`src/rtl/mips_cpu_div_ctrl_pkg.sv`:
```
// Shared types and helpers for the DIV/DIVU sequencer and its unsigned divider.
package mips_cpu_div_pkg;

    localparam int DIV_W = 32;

    typedef enum logic [1:0] {
        IDLE   = 2'd0,
        ISSUE  = 2'd1,
        WAIT   = 2'd2,
        RETIRE = 2'd3
    } div_state_t;

    // Two's-complement negate when neg is set, pass through otherwise.
    function automatic logic [DIV_W-1:0] cond_neg(input logic [DIV_W-1:0] v, input logic neg);
        if (neg) begin
            cond_neg = ~v + {{(DIV_W-1){1'b0}}, 1'b1};
        end else begin
            cond_neg = v;
        end
    endfunction

endpackage

```
`src/rtl/mips_cpu_div_ctrl_if.sv`:
```
// Execute-stage request, MTHI/MTLO write and HI/LO read bundle of the divide sequencer.
interface mips_cpu_div_ctrl_if;
    import mips_cpu_div_pkg::*;

    logic             op_start;
    logic             op_signed;
    logic [DIV_W-1:0] op_a;
    logic [DIV_W-1:0] op_b;
    logic             flush;
    logic             hi_we;
    logic             lo_we;
    logic [DIV_W-1:0] wdata;
    logic             busy;
    logic             op_done;
    logic [DIV_W-1:0] hi;
    logic [DIV_W-1:0] lo;

    modport master (
        output op_start, op_signed, op_a, op_b, flush, hi_we, lo_we, wdata,
        input  busy, op_done, hi, lo
    );

    modport slave (
        input  op_start, op_signed, op_a, op_b, flush, hi_we, lo_we, wdata,
        output busy, op_done, hi, lo
    );

endinterface

```
`src/rtl/mips_cpu_divideru.sv`:
```
// Unsigned 32/32 restoring divider: 32 iterations after start, or an immediate
// result when the dividend is zero or smaller than the divisor.
module mips_cpu_divideru
    import mips_cpu_div_pkg::*;
(
    input  logic             clk,
    input  logic             rst_n,
    input  logic             srst,
    input  logic             start,
    input  logic [DIV_W-1:0] dividend,
    input  logic [DIV_W-1:0] divisor,
    output logic             done,
    output logic             dbz,
    output logic [DIV_W-1:0] quotient,
    output logic [DIV_W-1:0] remainder
);

    logic [DIV_W-1:0] quo_q, quo_d;
    logic [DIV_W-1:0] rem_q, rem_d;
    logic [DIV_W-1:0] dvs_q, dvs_d;
    logic [5:0]       cnt_q, cnt_d;
    logic             done_q, done_d;
    logic             dbz_q, dbz_d;
    logic [DIV_W:0]   shifted_s;
    logic [DIV_W:0]   trial_s;

    // Next-state: load on start, otherwise one shift/subtract step per cycle while counting.
    always_comb begin
        quo_d     = quo_q;
        rem_d     = rem_q;
        dvs_d     = dvs_q;
        cnt_d     = cnt_q;
        dbz_d     = dbz_q;
        done_d    = 1'b0;
        shifted_s = {rem_q, quo_q[DIV_W-1]};
        trial_s   = shifted_s - {1'b0, dvs_q};
        if (start) begin
            dvs_d = divisor;
            if (divisor == {DIV_W{1'b0}}) begin
                quo_d  = {DIV_W{1'b1}};
                rem_d  = dividend;
                cnt_d  = 6'd0;
                dbz_d  = 1'b1;
                done_d = 1'b1;
            end else if ((dividend == {DIV_W{1'b0}}) || (divisor > dividend)) begin
                quo_d  = {DIV_W{1'b0}};
                rem_d  = dividend;
                cnt_d  = 6'd0;
                dbz_d  = 1'b0;
                done_d = 1'b1;
            end else begin
                quo_d = dividend;
                rem_d = {DIV_W{1'b0}};
                cnt_d = 6'd32;
                dbz_d = 1'b0;
            end
        end else if (cnt_q != 6'd0) begin
            cnt_d  = cnt_q - 6'd1;
            done_d = (cnt_q == 6'd1);
            if (!trial_s[DIV_W]) begin
                rem_d = trial_s[DIV_W-1:0];
                quo_d = {quo_q[DIV_W-2:0], 1'b1};
            end else begin
                rem_d = shifted_s[DIV_W-1:0];
                quo_d = {quo_q[DIV_W-2:0], 1'b0};
            end
        end else begin
            cnt_d = cnt_q;
        end
    end

    // State registers with async reset and synchronous abort.
    always_ff @(posedge clk or negedge rst_n) begin
        if (!rst_n) begin
            quo_q  <= {DIV_W{1'b0}};
            rem_q  <= {DIV_W{1'b0}};
            dvs_q  <= {DIV_W{1'b0}};
            cnt_q  <= 6'd0;
            done_q <= 1'b0;
            dbz_q  <= 1'b0;
        end else if (srst) begin
            quo_q  <= {DIV_W{1'b0}};
            rem_q  <= {DIV_W{1'b0}};
            dvs_q  <= {DIV_W{1'b0}};
            cnt_q  <= 6'd0;
            done_q <= 1'b0;
            dbz_q  <= 1'b0;
        end else begin
            quo_q  <= quo_d;
            rem_q  <= rem_d;
            dvs_q  <= dvs_d;
            cnt_q  <= cnt_d;
            done_q <= done_d;
            dbz_q  <= dbz_d;
        end
    end

    assign done      = done_q;
    assign dbz       = dbz_q;
    assign quotient  = quo_q;
    assign remainder = rem_q;

endmodule

```
`src/rtl/mips_cpu_div_ctrl.sv`:
```
// DIV/DIVU sequencer: owns HI/LO, converts signed operands to magnitudes,
// drives the unsigned divider and sign-corrects its results.
module mips_cpu_div_ctrl
    import mips_cpu_div_pkg::*;
(
    input  logic                 clk,
    input  logic                 reset_n,
    mips_cpu_div_ctrl_if.slave   bus
);

    div_state_t       state_q, state_d;
    logic [DIV_W-1:0] hi_q, hi_d;
    logic [DIV_W-1:0] lo_q, lo_d;
    logic [DIV_W-1:0] mag_a_q, mag_a_d;
    logic [DIV_W-1:0] mag_b_q, mag_b_d;
    logic             neg_quo_q, neg_quo_d;
    logic             neg_rem_q, neg_rem_d;
    logic             busy_q;
    logic             op_done_q;
    logic             flush_pulse_s;
    logic             div_start_s;
    logic             div_done_s;
    logic             div_dbz_s;
    logic [DIV_W-1:0] div_quo_s;
    logic [DIV_W-1:0] div_rem_s;

    assign flush_pulse_s = bus.flush && (state_q != IDLE);
    assign div_start_s   = (state_q == ISSUE);

    mips_cpu_divideru u_divu (
        .clk       (clk),
        .rst_n     (reset_n),
        .srst      (flush_pulse_s),
        .start     (div_start_s),
        .dividend  (mag_a_q),
        .divisor   (mag_b_q),
        .done      (div_done_s),
        .dbz       (div_dbz_s),
        .quotient  (div_quo_s),
        .remainder (div_rem_s)
    );

    // Next-state and HI/LO update logic; a flush overrides everything outside IDLE.
    always_comb begin
        state_d   = state_q;
        hi_d      = hi_q;
        lo_d      = lo_q;
        mag_a_d   = mag_a_q;
        mag_b_d   = mag_b_q;
        neg_quo_d = neg_quo_q;
        neg_rem_d = neg_rem_q;
        case (state_q)
            IDLE: begin
                if (bus.hi_we) begin
                    hi_d = bus.wdata;
                end else begin
                    hi_d = hi_q;
                end
                if (bus.lo_we) begin
                    lo_d = bus.wdata;
                end else begin
                    lo_d = lo_q;
                end
                if (bus.op_start) begin
                    neg_quo_d = bus.op_signed & (bus.op_a[DIV_W-1] ^ bus.op_b[DIV_W-1]);
                    neg_rem_d = bus.op_signed & bus.op_a[DIV_W-1];
                    mag_a_d   = cond_neg(bus.op_a, bus.op_signed & bus.op_a[DIV_W-1]);
                    mag_b_d   = cond_neg(bus.op_b, bus.op_signed & bus.op_b[DIV_W-1]);
                    if (bus.op_b == {DIV_W{1'b0}}) begin
                        state_d = RETIRE;
                    end else begin
                        state_d = ISSUE;
                    end
                end else begin
                    state_d = IDLE;
                end
            end
            ISSUE: begin
                state_d = WAIT;
            end
            WAIT: begin
                // Zero divisors never reach the divider, so dbz only screens a stale result.
                if (div_done_s && !div_dbz_s) begin
                    lo_d    = cond_neg(div_quo_s, neg_quo_q);
                    hi_d    = cond_neg(div_rem_s, neg_rem_q);
                    state_d = RETIRE;
                end else begin
                    state_d = WAIT;
                end
            end
            RETIRE: begin
                state_d = IDLE;
            end
            default: begin
                state_d = IDLE;
            end
        endcase
        if (flush_pulse_s) begin
            state_d = IDLE;
            hi_d    = hi_q;
            lo_d    = lo_q;
        end else begin
            state_d = state_d;
        end
    end

    // State, HI/LO and registered status outputs.
    always_ff @(posedge clk or negedge reset_n) begin
        if (!reset_n) begin
            state_q   <= IDLE;
            hi_q      <= {DIV_W{1'b0}};
            lo_q      <= {DIV_W{1'b0}};
            mag_a_q   <= {DIV_W{1'b0}};
            mag_b_q   <= {DIV_W{1'b0}};
            neg_quo_q <= 1'b0;
            neg_rem_q <= 1'b0;
            busy_q    <= 1'b0;
            op_done_q <= 1'b0;
        end else begin
            state_q   <= state_d;
            hi_q      <= hi_d;
            lo_q      <= lo_d;
            mag_a_q   <= mag_a_d;
            mag_b_q   <= mag_b_d;
            neg_quo_q <= neg_quo_d;
            neg_rem_q <= neg_rem_d;
            busy_q    <= (state_d != IDLE);
            op_done_q <= (state_d == RETIRE);
        end
    end

    assign bus.busy    = busy_q;
    assign bus.op_done = op_done_q;
    assign bus.hi      = hi_q;
    assign bus.lo      = lo_q;

endmodule

```
`src/flat_wrapper.sv`:
```
// flat-port wrapper written by rule: the top's interface ports become plain ports
module mips_cpu_div_ctrl_flat import mips_cpu_div_pkg::*;
  (clk, reset_n, bus_op_start, bus_op_signed, bus_op_a, bus_op_b, bus_flush, bus_hi_we, bus_lo_we, bus_wdata, bus_busy, bus_op_done, bus_hi, bus_lo);
  mips_cpu_div_ctrl_if bus_i ();
  input  logic clk;
  input  logic reset_n;
  input wire logic [$bits(bus_i.op_start)-1:0] bus_op_start;
  input wire logic [$bits(bus_i.op_signed)-1:0] bus_op_signed;
  input wire logic [$bits(bus_i.op_a)-1:0] bus_op_a;
  input wire logic [$bits(bus_i.op_b)-1:0] bus_op_b;
  input wire logic [$bits(bus_i.flush)-1:0] bus_flush;
  input wire logic [$bits(bus_i.hi_we)-1:0] bus_hi_we;
  input wire logic [$bits(bus_i.lo_we)-1:0] bus_lo_we;
  input wire logic [$bits(bus_i.wdata)-1:0] bus_wdata;
  output wire logic [$bits(bus_i.busy)-1:0] bus_busy;
  output wire logic [$bits(bus_i.op_done)-1:0] bus_op_done;
  output wire logic [$bits(bus_i.hi)-1:0] bus_hi;
  output wire logic [$bits(bus_i.lo)-1:0] bus_lo;
  assign bus_i.op_start = bus_op_start;
  assign bus_i.op_signed = bus_op_signed;
  assign bus_i.op_a = bus_op_a;
  assign bus_i.op_b = bus_op_b;
  assign bus_i.flush = bus_flush;
  assign bus_i.hi_we = bus_hi_we;
  assign bus_i.lo_we = bus_lo_we;
  assign bus_i.wdata = bus_wdata;
  assign bus_busy = bus_i.busy;
  assign bus_op_done = bus_i.op_done;
  assign bus_hi = bus_i.hi;
  assign bus_lo = bus_i.lo;
  mips_cpu_div_ctrl u_core (.clk(clk), .reset_n(reset_n), .bus(bus_i));
endmodule
```
`config.mk`:
```
export PLATFORM = asap7
export DESIGN_NAME = mips_cpu_div_ctrl_flat
export DESIGN_NICKNAME = d
export VERILOG_FILES = /design/src/rtl/mips_cpu_div_ctrl_pkg.sv /design/src/rtl/mips_cpu_div_ctrl_if.sv /design/src/rtl/mips_cpu_divideru.sv /design/src/rtl/mips_cpu_div_ctrl.sv /design/src/flat_wrapper.sv
export SDC_FILE = /design/constraint.sdc
export NUM_CORES = 1
export LEC_CHECK = 0
export BUFFER_PORTS_ARGS = -buffer_cell BUFx2_ASAP7_75t_R
export CORE_MARGIN = 1.5
export CORE_UTILIZATION = 30
export CORNER = TC
export DETAILED_ROUTE_END_ITERATION = 16
export HOLD_SLACK_MARGIN = 2.0
export PLACE_DENSITY = 0.53
export SETUP_SLACK_MARGIN = 15.0
export SYNTH_ARGS = -nofsm -noshare
export SYNTH_HDL_FRONTEND = slang
export SYNTH_SLANG_ARGS = --single-unit
```
`constraint.sdc`:
```
# times in ps, capacitances in fF
create_clock -name clk -period 520 [get_ports clk]
set_input_delay 26 -clock clk [delete_from_list [all_inputs] [get_ports clk]]
set_output_delay 26 -clock clk [all_outputs]
set_load 2 [all_outputs]
```
==> impl_metrics.env <==
export IMPL_slowest_stage="DFFASRHQNx1"
export IMPL_core_um2=844.0
export IMPL_io_buffers=168
export IMPL_fmax_mhz=2026
export IMPL_worstSkewPairLatency_ps=89
export IMPL_area_delta_synth_final_pct=20.21
export IMPL_synthTopCellsByArea="DFFASRHQNx1 35%, XNOR2x2 9.6%, OA21x2 6.2%"
export IMPL_seq_area_frac_synth_pct=35.16
export IMPL_syn_avg_cell_area_um2=0.1378
export IMPL_rsz0062_at_grt="true"
export IMPL_synth_area_leader_cell="DFFASRHQNx1"
export IMPL_first_iter_violations=418
export IMPL_row_count=107
export IMPL_vias=19840
export IMPL_drtPass1Iterations=4
export IMPL_critPathLaunchType="flop"
export IMPL_grt_usage_pct=7.559
export IMPL_htreeDepth=1
export IMPL_postSynth_asyncResetShare_pct=100.0
export IMPL_cts_tree="done"
export IMPL_switching_power_mw=2.139
export IMPL_io_pin_count=169
export IMPL_grt_use_m2_pct=21.48
export IMPL_m2Wirelength_um=3251
export IMPL_grt_pass1_vias=17540
export IMPL_status="finished clean"
export IMPL_fillers=4137
export IMPL_synthDistinctLibCells=40
export IMPL_cts_root_buf="BUFx8"
export IMPL_period_needed_ps=493.6
export IMPL_m4_usage_pct=1.460
export IMPL_p_seq_share_pct=24.7
export IMPL_yosysMostFrequentCell="DFFASRHQNx1"
export IMPL_p_leak_nw=216.7
export IMPL_numClockSinks=238
export IMPL_fin_nets=2560
export IMPL_m4_length_um=525
export IMPL_globalRouteOverflowTotal=0
export IMPL_p_per_area_nw_per_um2=16700
export IMPL_synth_area_um2=256.6
export IMPL_swShare_pct=41.53
export IMPL_worstSetupPathType="flop to flop"
export IMPL_clkTransAtPathRegs_ps=17
export IMPL_finalSetupViolCount=0
export IMPL_cap_violations=0
export IMPL_internal_power_mw=3.012
export IMPL_hold_class="primary input to asynchronous set/reset pin"
export IMPL_period_share_pct=94.93
export IMPL_worst_pin_slew_ps=227.8
export IMPL_end_kind="flop"
export IMPL_ir_drop_v=0.005143
export IMPL_use_m3_pct=13.34
export IMPL_worst_path_max_fanout=7
export IMPL_die_w_um=32.25
export IMPL_dieArea_um2=1040
export IMPL_synth_top_cell_area_share_pct=35.16
export IMPL_arrival_ps=556
export IMPL_skew_ps=10.07
export IMPL_cts_buffer_depth=3
export IMPL_slowest_delay_ps=62
export IMPL_hpwl_um=5155
export IMPL_power_clock_fraction_pct=8.6
export IMPL_syn_inst=1862
export IMPL_wl_per_cell_um=2.464
export IMPL_hold_viol=0
export IMPL_die_h_um=32.25
export IMPL_required_ps=583
export IMPL_ys_ff_latch=238
export IMPL_r2r_slack_ps=26
export IMPL_power_frac_comb_pct=66.7
export IMPL_relSlewSlack_pct=28.82
export IMPL_final_layout_size_suffix_gt1_share_pct=44.62
export IMPL_grt_busiest_layer="M2"
export IMPL_start_util_pct=30.41
export IMPL_cts_inserted_buffers=16
export IMPL_place_congestion=0.5717
export IMPL_antenna_left=0
export IMPL_path_cells="INVx1, NAND2x1, FAx1, INVx1, MAJx2, MAJx2, AO21x2, AOI221x1, AO211x2, OA211x2, BUFx3, NAND2x1, AO21x1, OA211x2, AOI21x1"
export IMPL_fin_hold_ws_ps=5.923
export IMPL_routed_wl_um=6733
export IMPL_remaining_drc_errors=0
export IMPL_final_setup_tns_ps=0
export IMPL_grt_max_degree=114
export IMPL_ys_flop_type="DFFASRHQNx1"
export IMPL_yosys_warnings=1
export IMPL_drv_slew=0
export IMPL_antenna_cells=0
export IMPL_vias_per_cell=7.259
export IMPL_grt_pass1_wl_um=10140
export IMPL_synth_common_cells="238 x DFFASRHQNx1, 176 x INVx1, 157 x OA21x2, 153 x XNOR2x2, 147 x AO21x1"
export IMPL_wl_m3_um=2868
power by group through the flow:
stage	Combinational [mW]	Sequential, mW	Clock [mW]
floorplan	2.93	1.18	0
global placement	3.34	1.27	0
detailed placement	3.36	1.28	0
CTS	3.42	1.27	0.452
global route	3.60	1.29	0.469
finish	3.44	1.27	0.444
cells by family (layout without fill, tap and decap cells):
logic type | after synthesis | after routing | share of synthesized area, %
flops | 238 | 238 | 35.16
fa+ha+maj | 31 | 31 | 1.613
compound gates | 634 | 635 | 28.22
simple gates | 466 | 466 | 16.45
buf+inv | 299 | 664 | 6.488
xor+xnor | 193 | 193 | 12.06
other cells | 1 | 238 | 0.01704
through the flow:
step           total power [mW]  cell area, µm²  setup slack [ps]  instances  utilization, %
2_1_floorplan             4.112           267.0             15.02       2099               -
3_3_place_gp              4.616           286.1             11.29       2498           33.90
3_5_place_dp              4.643           286.1             6.887       2498           33.90
4_1_cts                   5.135           308.0             14.61       2730           36.49
5_1_grt                   5.362           308.5             11.47       2733           36.55
6_report                  5.151           308.5             26.37       2733           36.55
worst max-delay path, delay by kind of cell (launching register included):
family	cells	cell delay (ps)
compound gates	7	225
fa+ha+maj	3	95
flops	1	62
buf+inv	3	60
simple gates	2	24
flip-flops by register name (all words and copies together) (netlist names), 2 cells and up:
name / count
u_core.bus.hi: 32
u_core.bus.lo: 32
u_core.mag_a_q: 32
u_core.mag_b_q: 32
u_core.u_divu.dvs_q: 32
u_core.u_divu.quotient: 32
u_core.u_divu.remainder: 32
u_core.u_divu.cnt_q: 6
u_core.state_q: 2
routing by layer:
layer,share of wire (%),vias to the layer above
M2,48,11300
M4,7.8,59
M1,-,7454
M3,43,1022
M5,1.3,0
M6,0,0
M7,0,-
area by class of cell:
type	instances	area (µm²)	area share (%)
clock buffers	22	5.788	1.876
clock inverters	5	0.9331	0.3025
inverters	177	7.757	2.514
multi-input cells	1325	150.0	48.61
flip-flops and latches	238	90.22	29.25
well taps	268	7.815	2.533
tie cells	238	10.41	3.374
repair buffers	460	35.60	11.54
timing repair:
action / 4_1_cts / 5_1_grt
setup buffers: 0 / 3
hold buffers: 204 / 0
cloned: 1 / 0
endpoints found under the setup margin: 15 / 26
pin swaps: 2 / 5
hold endpoints to repair: 243 / 0
layout by cell type (no fill, tap or decap), drive strengths merged, types with 73 or more instances in the layout:
| cell type | count |
|---|---|
| AND2 | 89 |
| AO21 | 147 |
| AOI21 | 80 |
| BUF | 482 |
| DFFASRHQN | 238 |
| INV | 180 |
| NAND2 | 98 |
| OA21 | 157 |
| OA211 | 73 |
| TIEHI | 238 |
| XNOR2 | 153 |
worst paths after layout:
kind	from	to	cells past startpoint
max	u_core.u_divu.dvs_q[0]$_DFFE_PN0P_	u_core.u_divu.remainder[28]$_DFFE_PN0P_	15
min	reset_n	u_core.u_divu.remainder[27]$_DFFE_PN0P_	5
max reg2reg	u_core.u_divu.dvs_q[0]$_DFFE_PN0P_	u_core.u_divu.remainder[28]$_DFFE_PN0P_	15
min in group clk	bus_op_a[8]	u_core.mag_a_q[8]$_DFFE_PN0P_	4
max in group asynchronous	reset_n	u_core.bus.hi[5]$_DFFE_PN0P_	5
min reg2reg	u_core.bus.hi[9]$_DFFE_PN0P_	u_core.bus.hi[9]$_DFFE_PN0P_	1
No activity file was read; power rests on OpenSTA's default activity.
